### config.mk
export PLATFORM = asap7
export DESIGN_NAME = cbi980_axil_init
export DESIGN_NICKNAME = d
export VERILOG_FILES = /design/src/rtl/cbi980_pkg.sv /design/src/rtl/cbi980_wdog.sv /design/src/rtl/cbi980_axil_init.sv
export SDC_FILE = /design/constraint.sdc
export NUM_CORES = 1
export LEC_CHECK = 0
export BUFFER_PORTS_ARGS = -buffer_cell BUFx2_ASAP7_75t_R
export CORE_ASPECT_RATIO = 1.4
export CORE_UTILIZATION = 45
export CORNER = WC
export CTS_CLUSTER_DIAMETER = 8
export CTS_CLUSTER_SIZE = 28
export DETAILED_ROUTE_END_ITERATION = 10
export PLACE_DENSITY = 0.8
export SYNTH_ARGS = -nofsm -noshare
export SYNTH_HDL_FRONTEND = slang
export SYNTH_SLANG_ARGS = --single-unit
### constraint.sdc
# times in ps, capacitances in fF
create_clock -name aclk -period 537 [get_ports aclk]
set_input_delay 80.55 -clock aclk [delete_from_list [all_inputs] [get_ports aclk]]
set_output_delay 80.55 -clock aclk [all_outputs]
set_load 1 [all_outputs]
### src/rtl/cbi980_pkg.sv
// rtl/cbi980_pkg.sv - shared FSM states, AXI response codes and AXI attribute constants for cbi980
package cbi980_pkg;

  typedef enum logic [2:0] {
    IDLE    = 3'd0,
    WR_REQ  = 3'd1,
    WR_RESP = 3'd2,
    RD_REQ  = 3'd3,
    RD_RESP = 3'd4,
    RSP     = 3'd5
  } state_e;

  localparam logic [1:0] RESP_OKAY   = 2'b00;
  localparam logic [1:0] RESP_SLVERR = 2'b10;
  localparam logic [1:0] RESP_DECERR = 2'b11;

  localparam logic [3:0] AXI_CACHE = 4'b0000;
  localparam logic [2:0] AXI_PROT  = 3'b000;

  // Both error codes share bit 1; EXOKAY is not expected on AXI4-Lite.
  function automatic logic resp_is_err(input logic [1:0] resp);
    return (resp == RESP_SLVERR) || (resp == RESP_DECERR);
  endfunction

endpackage

### src/rtl/cbi980_wdog.sv
// rtl/cbi980_wdog.sv - transaction watchdog; sets a sticky hang flag after TIMEOUT busy cycles
module cbi980_wdog #(
  parameter int unsigned TIMEOUT = 1023
) (
  input  logic aclk,
  input  logic arst,
  input  logic run,
  input  logic clr,
  output logic hang
);

  localparam int CW = $clog2(TIMEOUT + 1);
  localparam logic [CW-1:0] CNT_MAX  = CW'(TIMEOUT);
  localparam logic [CW-1:0] CNT_LAST = CW'(TIMEOUT - 1);

  logic [CW-1:0] cnt_q, cnt_d;
  logic          hang_q, hang_d;

  always_comb begin
    cnt_d  = cnt_q;
    hang_d = hang_q;
    if (clr) begin
      cnt_d  = '0;
      hang_d = 1'b0;
    end else if (run) begin
      if (cnt_q != CNT_MAX) cnt_d = cnt_q + 1'b1;
      if (cnt_q == CNT_LAST) hang_d = 1'b1;
    end
  end

  always_ff @(posedge aclk or posedge arst) begin
    if (arst) begin
      cnt_q  <= '0;
      hang_q <= 1'b0;
    end else begin
      cnt_q  <= cnt_d;
      hang_q <= hang_d;
    end
  end

  assign hang = hang_q;

endmodule

### src/rtl/cbi980_axil_init.sv
// rtl/cbi980_axil_init.sv - single-outstanding command to AXI4-Lite initiator
// Optional watchdog and hang port enabled by defining CBI980_WDOG_EN.
module cbi980_axil_init
  import cbi980_pkg::*;
#(
  parameter int unsigned TIMEOUT = 1023
) (
  input  logic        aclk,
  input  logic        arst,
  input  logic        cmd_valid,
  output logic        cmd_ready,
  input  logic        cmd_we,
  input  logic [31:0] cmd_addr,
  input  logic [31:0] cmd_wdata,
  input  logic [3:0]  cmd_wstrb,
  output logic        rsp_valid,
  input  logic        rsp_ready,
  output logic [31:0] rsp_rdata,
  output logic        rsp_err,
  output logic [31:0] awaddr,
  output logic [3:0]  awcache,
  output logic [2:0]  awprot,
  output logic        awvalid,
  input  logic        awready,
  output logic [31:0] wdata,
  output logic [3:0]  wstrb,
  output logic        wvalid,
  input  logic        wready,
  input  logic [1:0]  bresp,
  input  logic        bvalid,
  output logic        bready,
  output logic [31:0] araddr,
  output logic [3:0]  arcache,
  output logic [2:0]  arprot,
  output logic        arvalid,
  input  logic        arready,
  input  logic [31:0] rdata,
  input  logic [1:0]  rresp,
  input  logic        rvalid,
  output logic        rready
`ifdef CBI980_WDOG_EN
  ,
  output logic        hang
`endif
);

  state_e      state_q, state_d;
  logic [31:0] addr_q, addr_d;
  logic [31:0] wdata_q, wdata_d;
  logic [3:0]  wstrb_q, wstrb_d;
  logic        awvalid_q, awvalid_d;
  logic        wvalid_q, wvalid_d;
  logic        aw_done_q, aw_done_d;
  logic        w_done_q, w_done_d;
  logic        bready_q, bready_d;
  logic        arvalid_q, arvalid_d;
  logic        rready_q, rready_d;
  logic        rsp_valid_q, rsp_valid_d;
  logic [31:0] rsp_rdata_q, rsp_rdata_d;
  logic        rsp_err_q, rsp_err_d;

  always_comb begin
    state_d     = state_q;
    addr_d      = addr_q;
    wdata_d     = wdata_q;
    wstrb_d     = wstrb_q;
    awvalid_d   = awvalid_q;
    wvalid_d    = wvalid_q;
    aw_done_d   = aw_done_q;
    w_done_d    = w_done_q;
    bready_d    = bready_q;
    arvalid_d   = arvalid_q;
    rready_d    = rready_q;
    rsp_valid_d = rsp_valid_q;
    rsp_rdata_d = rsp_rdata_q;
    rsp_err_d   = rsp_err_q;
    case (state_q)
      IDLE: begin
        if (cmd_valid) begin
          addr_d  = {cmd_addr[31:2], 2'b00};
          wdata_d = cmd_wdata;
          wstrb_d = cmd_wstrb;
          if (cmd_we) begin
            state_d   = WR_REQ;
            awvalid_d = 1'b1;
            wvalid_d  = 1'b1;
            aw_done_d = 1'b0;
            w_done_d  = 1'b0;
          end else begin
            state_d   = RD_REQ;
            arvalid_d = 1'b1;
          end
        end
      end
      WR_REQ: begin
        if (awvalid_q && awready) begin
          awvalid_d = 1'b0;
          aw_done_d = 1'b1;
        end
        if (wvalid_q && wready) begin
          wvalid_d = 1'b0;
          w_done_d = 1'b1;
        end
        // Address and data channels may complete in either order.
        if (aw_done_d && w_done_d) begin
          state_d   = WR_RESP;
          bready_d  = 1'b1;
          aw_done_d = 1'b0;
          w_done_d  = 1'b0;
        end
      end
      WR_RESP: begin
        if (bvalid) begin
          state_d     = RSP;
          bready_d    = 1'b0;
          rsp_valid_d = 1'b1;
          rsp_rdata_d = '0;
          rsp_err_d   = resp_is_err(bresp);
        end
      end
      RD_REQ: begin
        if (arready) begin
          state_d   = RD_RESP;
          arvalid_d = 1'b0;
          rready_d  = 1'b1;
        end
      end
      RD_RESP: begin
        if (rvalid) begin
          state_d     = RSP;
          rready_d    = 1'b0;
          rsp_valid_d = 1'b1;
          rsp_rdata_d = rdata;
          rsp_err_d   = resp_is_err(rresp);
        end
      end
      RSP: begin
        if (rsp_ready) begin
          state_d     = IDLE;
          rsp_valid_d = 1'b0;
        end
      end
      default: state_d = IDLE;
    endcase
  end

  always_ff @(posedge aclk or posedge arst) begin
    if (arst) begin
      state_q     <= IDLE;
      addr_q      <= '0;
      wdata_q     <= '0;
      wstrb_q     <= '0;
      awvalid_q   <= 1'b0;
      wvalid_q    <= 1'b0;
      aw_done_q   <= 1'b0;
      w_done_q    <= 1'b0;
      bready_q    <= 1'b0;
      arvalid_q   <= 1'b0;
      rready_q    <= 1'b0;
      rsp_valid_q <= 1'b0;
      rsp_rdata_q <= '0;
      rsp_err_q   <= 1'b0;
    end else begin
      state_q     <= state_d;
      addr_q      <= addr_d;
      wdata_q     <= wdata_d;
      wstrb_q     <= wstrb_d;
      awvalid_q   <= awvalid_d;
      wvalid_q    <= wvalid_d;
      aw_done_q   <= aw_done_d;
      w_done_q    <= w_done_d;
      bready_q    <= bready_d;
      arvalid_q   <= arvalid_d;
      rready_q    <= rready_d;
      rsp_valid_q <= rsp_valid_d;
      rsp_rdata_q <= rsp_rdata_d;
      rsp_err_q   <= rsp_err_d;
    end
  end

  assign cmd_ready = (state_q == IDLE);
  assign rsp_valid = rsp_valid_q;
  assign rsp_rdata = rsp_rdata_q;
  assign rsp_err   = rsp_err_q;
  assign awaddr    = addr_q;
  assign awcache   = AXI_CACHE;
  assign awprot    = AXI_PROT;
  assign awvalid   = awvalid_q;
  assign wdata     = wdata_q;
  assign wstrb     = wstrb_q;
  assign wvalid    = wvalid_q;
  assign bready    = bready_q;
  assign araddr    = addr_q;
  assign arcache   = AXI_CACHE;
  assign arprot    = AXI_PROT;
  assign arvalid   = arvalid_q;
  assign rready    = rready_q;

`ifdef CBI980_WDOG_EN
  logic wdog_run;
  assign wdog_run = (state_q == WR_REQ) || (state_q == WR_RESP) ||
                    (state_q == RD_REQ) || (state_q == RD_RESP);

  cbi980_wdog #(.TIMEOUT(TIMEOUT)) u_wdog (
    .aclk (aclk),
    .arst (arst),
    .run  (wdog_run),
    .clr  (rsp_valid_q && rsp_ready),
    .hang (hang)
  );

  logic unused_ok;
  assign unused_ok = ^{cmd_addr[1:0]};
`else
  logic unused_ok;
  assign unused_ok = ^{cmd_addr[1:0], TIMEOUT};
`endif

endmodule

* Yosys cells after proc, flatten, opt, wreduce, memory -nomap -nowiden
Index checks and enable logic that the tools add are counted.
Cells by class: equality and inequality tests 19, multiplexer cells 44, reductions and logical operators 22
Operators with widths (count):
- two-way mux 32 bit | 2
- one-hot mux 32 bit (2 select lines) | 1
- two-way mux 1 bit | 24
- two-way mux 3 bit | 6
- != test 2 bit (second input constant) | 9
- one-hot mux 3 bit (6 select lines) | 1
- one-hot mux 1 bit (2 select lines) | 8
- AND reduction 4 bit | 4
- AND reduction 3 bit | 4
- nonzero test 2 bit | 5
- == test 2 bit (second input constant) | 4
- == test 3 x 2 -> 1 bit (second input constant) | 2
- == test 3 bit (second input constant) | 2
- AND reduction 6 bit | 1
- == test 3 x 1 -> 1 bit (second input constant) | 1
- logical AND 1 bit | 3
- logical NOT 3 bit | 1
- one-hot mux 1 bit (3 select lines) | 1
- nonzero test 3 bit | 1
- logical OR 1 bit | 2
- two-way mux 2 bit | 1
- != test 2 x 1 -> 1 bit (second input constant) | 1
- AND reduction 2 bit | 1
Word-level totals: bits in registers 110, bits of input ports 114, output and inout port bits 154, logic and storage cells 99

* Depth between registers and ports, before layout
Gate-level depths: netlist of the first run.
depth in word-level cells 6, gate-level depth with buffers 7, mapped depth without buffers 5

* Least setup slack after synthesis of the first run
Ideal clock, no wire load.
kind reg2reg, from register state_q[1], to register rsp_rdata_q[2], in the netlist rsp_rdata[2], library setup time 34.2 ps, data arrival time 344.8 ps, data required time 502.8 ps, path slack 158.0 ps, stages on the path, launching flop included 7, path buffers 1, period minus slack after synthesis 379.0 ps, path through DFFASRHQNx1 > INVx1 > AND3x2 > OA21x2 > BUFx6f > AND3x1 > AO21x2
On the way: longest elaborated chain between the ends 3, elaborated cells on any way between the ends 7, those cells by class 4 x eq/ne; 1 x mux; 2 x reduce/logical
RTL lines:
- start, declared | line cbi980_axil_init.sv:47 | state_e state_q, state_d;
- start signal, assigned | line cbi980_axil_init.sv:164 | state_q <= state_d;
- == test 3 bit or == test 3 x 2 -> 1 bit (tied branches) | line cbi980_axil_init.sv:77 | case (state_q)
- != test 2 bit (no source line) or nonzero test 2 bit (tied branches)
- AND reduction 3 bit (no source line)
- end signal, assigned | line cbi980_axil_init.sv:176 | rsp_rdata_q <= rsp_rdata_d;
- end, declared | line cbi980_axil_init.sv:59 | logic [31:0] rsp_rdata_q, rsp_rdata_d;
Several ways; a longest one is shown, not always the timed one. A chain may end at the register's enable or synchronous reset.

* Worst setup path in the final report of the first run
from register state_q[1], to output port cmd_ready
On the way: longest elaborated chain between the ends 1
RTL lines:
- logical NOT 3 bit | line cbi980_axil_init.sv:181 | assign cmd_ready = (state_q == IDLE);
- end, declared | line cbi980_axil_init.sv:11 | output logic cmd_ready,
No other way between the ends.

==> results.rst, run 1 <==
.. list-table::
   :header-rows: 1

   * - Metric
     - Value
   * - Result of the run
     - completed
   * - Peak supply drop
     - 3.822 mV
   * - Worst path bufs/invs
     - 2
   * - Data arrival time at the worst-slack endpoint
     - 428 ps
   * - Post-synth top area cell
     - DFFASRHQNx1_ASAP7_75t_R
   * - Power density normalized to cell area
     - 9419 mW/mm2
   * - Startpoint type of the worst setup path
     - flip-flop
   * - Hold-critical path depth
     - 2
   * - Buffer depth of the longest clock path
     - 2
   * - Synth top area cells
     - DFFASRHQNx1_ASAP7_75t_R, OA21x2_ASAP7_75t_R, AO21x1_ASAP7_75t_R, BUFx2_ASAP7_75t_R, INVx1_ASAP7_75t_R
   * - Per-cell via count in the routed design
     - 5.948
   * - Area post-placement
     - 99.44 um2
   * - Largest delay share family, worst path
     - flip-flops
   * - Vias in the first global route
     - 5648
   * - # clock sinks
     - 110
   * - Initial cell density of the core
     - 0.4595
   * - Final Hold Fails
     - 0
   * - Worst Path Required
     - 456 ps
   * - Most common cell after layout, fill and taps aside
     - BUFx2_ASAP7_75t_R
   * - First-iteration detailed-routing DRC count
     - 161
   * - Routed length per placed instance
     - 1.803 um
   * - Number of top-level design ports
     - 268
   * - Worst Hold Class
     - in2reg
   * - CTS root buf
     - BUFx4_ASAP7_75t_R
   * - First drt pass iteration count
     - 4
   * - Max-slew headroom
     - 0.2902
   * - Multi-input combinational cell area
     - 24.49 um2
   * - Lkg Pwr
     - 991.9 nW
   * - Layout overhead on the synthesized area
     - 32.91%
   * - Total negative setup slack
     - 0 ps
   * - Die Width
     - 13.15 um
   * - Async set-reset flop share out of synthesis
     - 1.000
   * - Fraction of post-synthesis cell area in the top cell type by area
     - 0.5327
   * - Cell variety after synth
     - 30
   * - Gates resized, CTS repair
     - 0
   * - Share of the clock period used by the worst path after layout
     - 0.9479
   * - Type of destination of the critical path
     - output port
   * - Max-capacitance violation count
     - 0
   * - Most used flip-flop cell after synthesis
     - DFFASRHQNx1_ASAP7_75t_R
   * - Largest stage delay on the critical path
     - 128 ps
   * - Seq. cell area
     - 41.70 um2
   * - Max stage delay cell, worst path
     - DFFASRHQNx1_ASAP7_75t_R
   * - Final-stage net count
     - 1021
   * - Worst-path fanout max
     - 49
   * - Place WS
     - 86.57 ps
   * - Num rows
     - 57
   * - Number of max-slew violations in the final report
     - 0
   * - Total clock buffers created by CTS
     - 9
   * - Register bit count reported by yosys
     - 110
   * - Top library cells by usage in the layout, fill and taps aside
     - BUFx2_ASAP7_75t_R, INVx1_ASAP7_75t_R, DFFASRHQNx1_ASAP7_75t_R, TIEHIx1_ASAP7_75t_R, AO21x1_ASAP7_75t_R
   * - Vert. Die Dim
     - 17.60 um
   * - Worst hold margin
     - 6.645 ps
   * - Power, Total
     - 0.9800 mW
   * - Synthesized instance count
     - 565
   * - Number of warnings issued by yosys
     - 1
   * - Number of port buffers
     - 245
   * - Ant. Diodes
     - 0
   * - Type of the setup path with the least slack
     - reg2out
   * - Detailed-route DRC error count
     - 0
   * - Sequential element share of the synthesized area
     - 0.5327
   * - RSZ-0062 raised after global routing
     - no
   * - CTS H-tree depth
     - 3
   * - Maximum achievable frequency
     - 1.964 GHz
   * - Mean area per synthesized cell
     - 0.1385 um2
   * - Final setup vio count
     - 0
   * - Global Route Usage Sum
     - 0.09374
   * - Pin slew with the least headroom to its limit
     - 227.1 ps
   * - Final global-route overflow total
     - 0
   * - Routed wire length
     - 1850 um
   * - TritonCTS clock tree
     - done
   * - Worst path setup slack after routing
     - 27.96 ps
   * - Overall die area
     - 231.4 um2
   * - Final min period
     - 509.0 ps
   * - Fraction of final layout cells sized beyond drive strength 1
     - 0.4616
   * - Total via count in the routed design
     - 6103
   * - Worst Reg-to-Reg Cells
     - 6
   * - Post-route ant nets
     - 0
   * - Final HPWL from detailed placement
     - 1376 um
   * - Worst Skew
     - 7.722 ps
   * - Final instance area
     - 104.0 um2
   * - Synthesized area
     - 78.28 um2
   * - Chain of cells forming the critical path
     - AND3x4, BUFx6f, BUFx2
   * - Maximum number of pins on one net before global-route repair
     - 67
   * - Clock insertion delay at the later pin of the skew report
     - 98 ps
   * - Critical Path Stages
     - 3
   * - Core area
     - 170.4 um2
   * - First-pass GRT wire length
     - 2812 um
   * - Clock edge transition at the registers on the reported setup and hold paths
     - 51 ps
   * - Number of fill cells
     - 946
   * - Routability-driven placement congestion ratio
     - 0.5683
[layout make-up]
| type | count | share of cell area |
|---|---|---|
| clock buffers | 10 | 0.01079 |
| clock inverters | 6 | 0.01177 |
| inverters | 114 | 0.04933 |
| multi-input cells | 255 | 0.2354 |
| flip-flops and latches | 110 | 0.4008 |
| well taps | 114 | 0.03195 |
| tie cells | 128 | 0.05381 |
| repair buffers | 289 | 0.2061 |
[where the power goes]
part           leakage, nW  internal, mW  switching [mW]
combinational          699         0.282           0.247
sequential             264         0.319          0.0285
clock                 29.0        0.0360          0.0667
total                  992         0.637           0.342
[sequential cells by signal, indices dropped and copies added, names as in the netlist, 3 cells and up]
name / cells
rsp_rdata: 32
wdata: 32
araddr: 30
wstrb: 4
state_q: 3
[layer usage]
layer	track usage	part of all wire	vias up	wire length [um]
M1	-	-	2302	-
M7	0	0	-	0
M5	0.05745	0.096	0	178
M4	0.03738	0.11	159	201
M3	0.1739	0.47	449	871
M6	0	0	0	0
M2	0.1976	0.32	3193	600
[synth_stat cells (2+ instances only)]
library cell             number
OAI21x1_ASAP7_75t_R           3
BUFx12f_ASAP7_75t_R           2
AND3x2_ASAP7_75t_R            2
BUFx3_ASAP7_75t_R             8
AO21x2_ASAP7_75t_R           30
OR3x1_ASAP7_75t_R             4
BUFx6f_ASAP7_75t_R            4
BUFx2_ASAP7_75t_R            70
NAND2x1_ASAP7_75t_R          12
NOR2x1_ASAP7_75t_R            2
AND3x1_ASAP7_75t_R           36
AOI21x1_ASAP7_75t_R           2
INVx1_ASAP7_75t_R           113
OA211x2_ASAP7_75t_R           2
AND2x2_ASAP7_75t_R            4
OR4x1_ASAP7_75t_R             2
AO21x1_ASAP7_75t_R           75
DFFASRHQNx1_ASAP7_75t_R     110
OA21x2_ASAP7_75t_R           73
[kinds of logic (layout without fill, tap and decap cells)]
family,after synthesis,after routing,synth area share
compound gates,189,189,0.2364
buf+inv,198,419,0.1533
flops,110,110,0.5327
other cells,2,128,0.001118
simple gates,66,66,0.07655
[repair_timing]
item / in CTS / in global routing
setup buffers: 1 / 0
setup endpoints to repair: 1 / 0
hold buffers: 1 / 29
hold endpoints to repair: 1 / 29
[final timing paths]
path | start | end | slack [ps]
min | cmd_wdata[10] | wdata[10] | 7
min reg2reg | rsp_err | rsp_err | 86
max in group asynchronous | arst | rsp_rdata[3] | 334
max reg2reg | state_q[2] | rsp_rdata[1] | 85
max | state_q[1] | cmd_ready | 28
min in group asynchronous | arst | wdata[9] | 25
[worst register-to-register path: cells and delay by family (launching register included)]
kind,cells,stage delay [ps]
compound gates,2,126
buf+inv,2,79
flops,1,106
simple gates,2,117
[stage by stage]
stage          cells    util
4_1_cts          997  0.5983
5_1_grt         1026  0.6107
2_1_floorplan    691       -
3_5_place_dp     979  0.5837
6_report        1026  0.6107
3_3_place_gp     979  0.5837
No activity file was read; power rests on OpenSTA's default activity.
==> run 2: changes to the inputs <==
- CORE_MARGIN: not set -> 0.75
- TNS_END_PERCENT: not set -> 20
==> results.rst, run 2 (synthesis gave the netlist of run 1 again) <==
.. list-table::
   :header-rows: 1

   * - Metric
     - Value
   * - Routed wire length
     - 1720 um
   * - Chain of cells forming the critical path
     - BUFx2, AND3x4, NAND2x1, BUFx2, OA21x2
   * - Ant. Diodes
     - 0
   * - Pin slew with the least headroom to its limit
     - 177.5 ps
   * - CTS H-tree depth
     - 3
   * - Vias in the first global route
     - 5785
   * - Type of destination of the critical path
     - flip-flop
   * - Overall die area
     - 216.3 um2
   * - Worst Skew
     - 9.340 ps
   * - Worst-path fanout max
     - 30
   * - Clock insertion delay at the later pin of the skew report
     - 99 ps
   * - Maximum number of pins on one net before global-route repair
     - 60
   * - Largest stage delay on the critical path
     - 129 ps
   * - Final HPWL from detailed placement
     - 1268 um
   * - Worst path bufs/invs
     - 2
   * - Sw Ratio
     - 0.3496
   * - Number of port buffers
     - 245
   * - RSZ-0062 raised after global routing
     - no
   * - Core area
     - 171.2 um2
   * - Max-capacitance violation count
     - 0
   * - # clock sinks
     - 110
   * - Type of the setup path with the least slack
     - reg2reg
   * - Total clock buffers created by CTS
     - 9
   * - Max-slew headroom
     - 0.4453
   * - Final setup vio count
     - 0
   * - Largest delay share family, worst path
     - buffers and inverters
   * - Power density normalized to cell area
     - 9394 mW/mm2
   * - Sequential Power Share
     - 0.359
   * - Detailed-route DRC error count
     - 0
   * - Result of the run
     - completed
   * - Clock edge transition at the registers on the reported setup and hold paths
     - 54 ps
   * - Lkg Pwr
     - 986.7 nW
   * - Share of total power in combinational logic
     - 0.533
   * - Final global-route overflow total
     - 0
   * - Initial cell density of the core
     - 0.4572
   * - Buffer depth of the longest clock path
     - 2
   * - Maximum achievable frequency
     - 2.097 GHz
   * - Top library cells by usage in the layout, fill and taps aside
     - BUFx2_ASAP7_75t_R, INVx1_ASAP7_75t_R, DFFASRHQNx1_ASAP7_75t_R, TIEHIx1_ASAP7_75t_R, AO21x1_ASAP7_75t_R
   * - Routed length per placed instance
     - 1.678 um
   * - First drt pass iteration count
     - 3
   * - TritonCTS clock tree
     - done
   * - Die Width
     - 12.65 um
   * - Proportion of power drawn by the clock network
     - 0.108
   * - Final-stage net count
     - 1020
   * - Place WS
     - 74.94 ps
   * - Net Sw Power
     - 0.3416 mW
   * - Fraction of final layout cells sized beyond drive strength 1
     - 0.4610
   * - Number of top-level design ports
     - 268
   * - Cell seen most often among critical-path stages
     - BUFx2_ASAP7_75t_R
   * - Data arrival time at the worst-slack endpoint
     - 546 ps
   * - Worst Path Required
     - 607 ps
   * - Pint
     - 0.6346 mW
   * - Total via count in the routed design
     - 6223
   * - Per-cell via count in the routed design
     - 6.071
   * - Layout overhead on the synthesized area
     - 32.89%
   * - Final min period
     - 476.8 ps
   * - Number of max-slew violations in the final report
     - 0
   * - Final Hold Fails
     - 0
   * - Share of the clock period used by the worst path after layout
     - 0.8879
   * - Worst Hold Class
     - in2reg
   * - Worst path setup slack after routing
     - 60.20 ps
   * - Total negative setup slack
     - 0 ps
   * - First-pass GRT wire length
     - 2724 um
   * - Peak supply drop
     - 3.683 mV
   * - Max stage delay cell, worst path
     - DFFASRHQNx1_ASAP7_75t_R
   * - Num rows
     - 57
   * - CTS root buf
     - BUFx4_ASAP7_75t_R
   * - Most common cell after layout, fill and taps aside
     - BUFx2_ASAP7_75t_R
   * - Post-route ant nets
     - 0
   * - Startpoint type of the worst setup path
     - flip-flop
   * - Routability-driven placement congestion ratio
     - 0.5669
   * - Vert. Die Dim
     - 17.10 um
   * - Global Route Usage Sum
     - 0.09509
   * - First-iteration detailed-routing DRC count
     - 103
## run 2: repair_timing
action,in CTS,in global routing
hold buffers,1,29
setup buffers,0,0
gates resized for setup,0,0
endpoints found under the hold margin,1,29
## run 2: through the flow
step	cell area, um2	power (mW)	hold slack (ps)	instances	utilization
6_report	104.0	0.9772	4.893	1025	0.6076
3_3_place_gp	99.29	0.8704	84.30	979	0.5800
3_5_place_dp	99.29	0.8757	84.99	979	0.5800
2_1_floorplan	83.81	0.7537	73.19	691	-
4_1_cts	101.9	0.9790	1.526	996	0.5953
5_1_grt	104.0	1.017	0.01799	1025	0.6076
## run 2: final cells by class
cell class	count	area (um2)
clock inverters	6	1.458
clock buffers	10	1.094
repair buffers	288	21.23
well taps	114	3.324
fillers	927	67.17
tie cells	128	5.599
multi-input cells	255	24.49
inverters	114	5.132
flip-flops and latches	110	41.70
## run 2: per-layer routing
layer  share of wire  vias to the layer above  routed length (um)  track usage
M1                 -                     2300                   -            -
M2              0.34                     3264                 587       0.2057
M3              0.48                      505                 825       0.1831
M4              0.11                      154                 183      0.03163
M5             0.072                        0                 124      0.05181
M6                 0                        0                   0            0
M7                 0                        -                   0            0
## run 2: final timing paths
check                            start  cells after the start       endpoint  slack (ps)
max reg2reg                 state_q[1]                      5     araddr[10]          60
min                        cmd_addr[9]                      2      araddr[9]           5
min reg2reg                    rsp_err                      1        rsp_err          83
max in group asynchronous         arst                      3     state_q[2]         368
max                         state_q[1]                      5     araddr[10]          60
min in group asynchronous         arst                      2  rsp_rdata[24]          14
## run 2: worst reg2reg max path, stage delays in order (launching register included)
cell and delay, ps:
DFFASRHQNx1_ASAP7_75t_R 129, BUFx2_ASAP7_75t_R 62, AND3x4_ASAP7_75t_R 60, NAND2x1_ASAP7_75t_R 27, BUFx2_ASAP7_75t_R 98, OA21x2_ASAP7_75t_R 72
## run 2: power by group through the flow
stage          Combinational (mW)  Sequential [mW]  Clock, mW
3_3_place_gp                0.514            0.357          0
3_5_place_dp                0.518            0.358          0
2_1_floorplan               0.403            0.351          0
6_report                    0.521            0.351      0.105
5_1_grt                     0.548            0.356      0.112
4_1_cts                     0.520            0.352      0.107
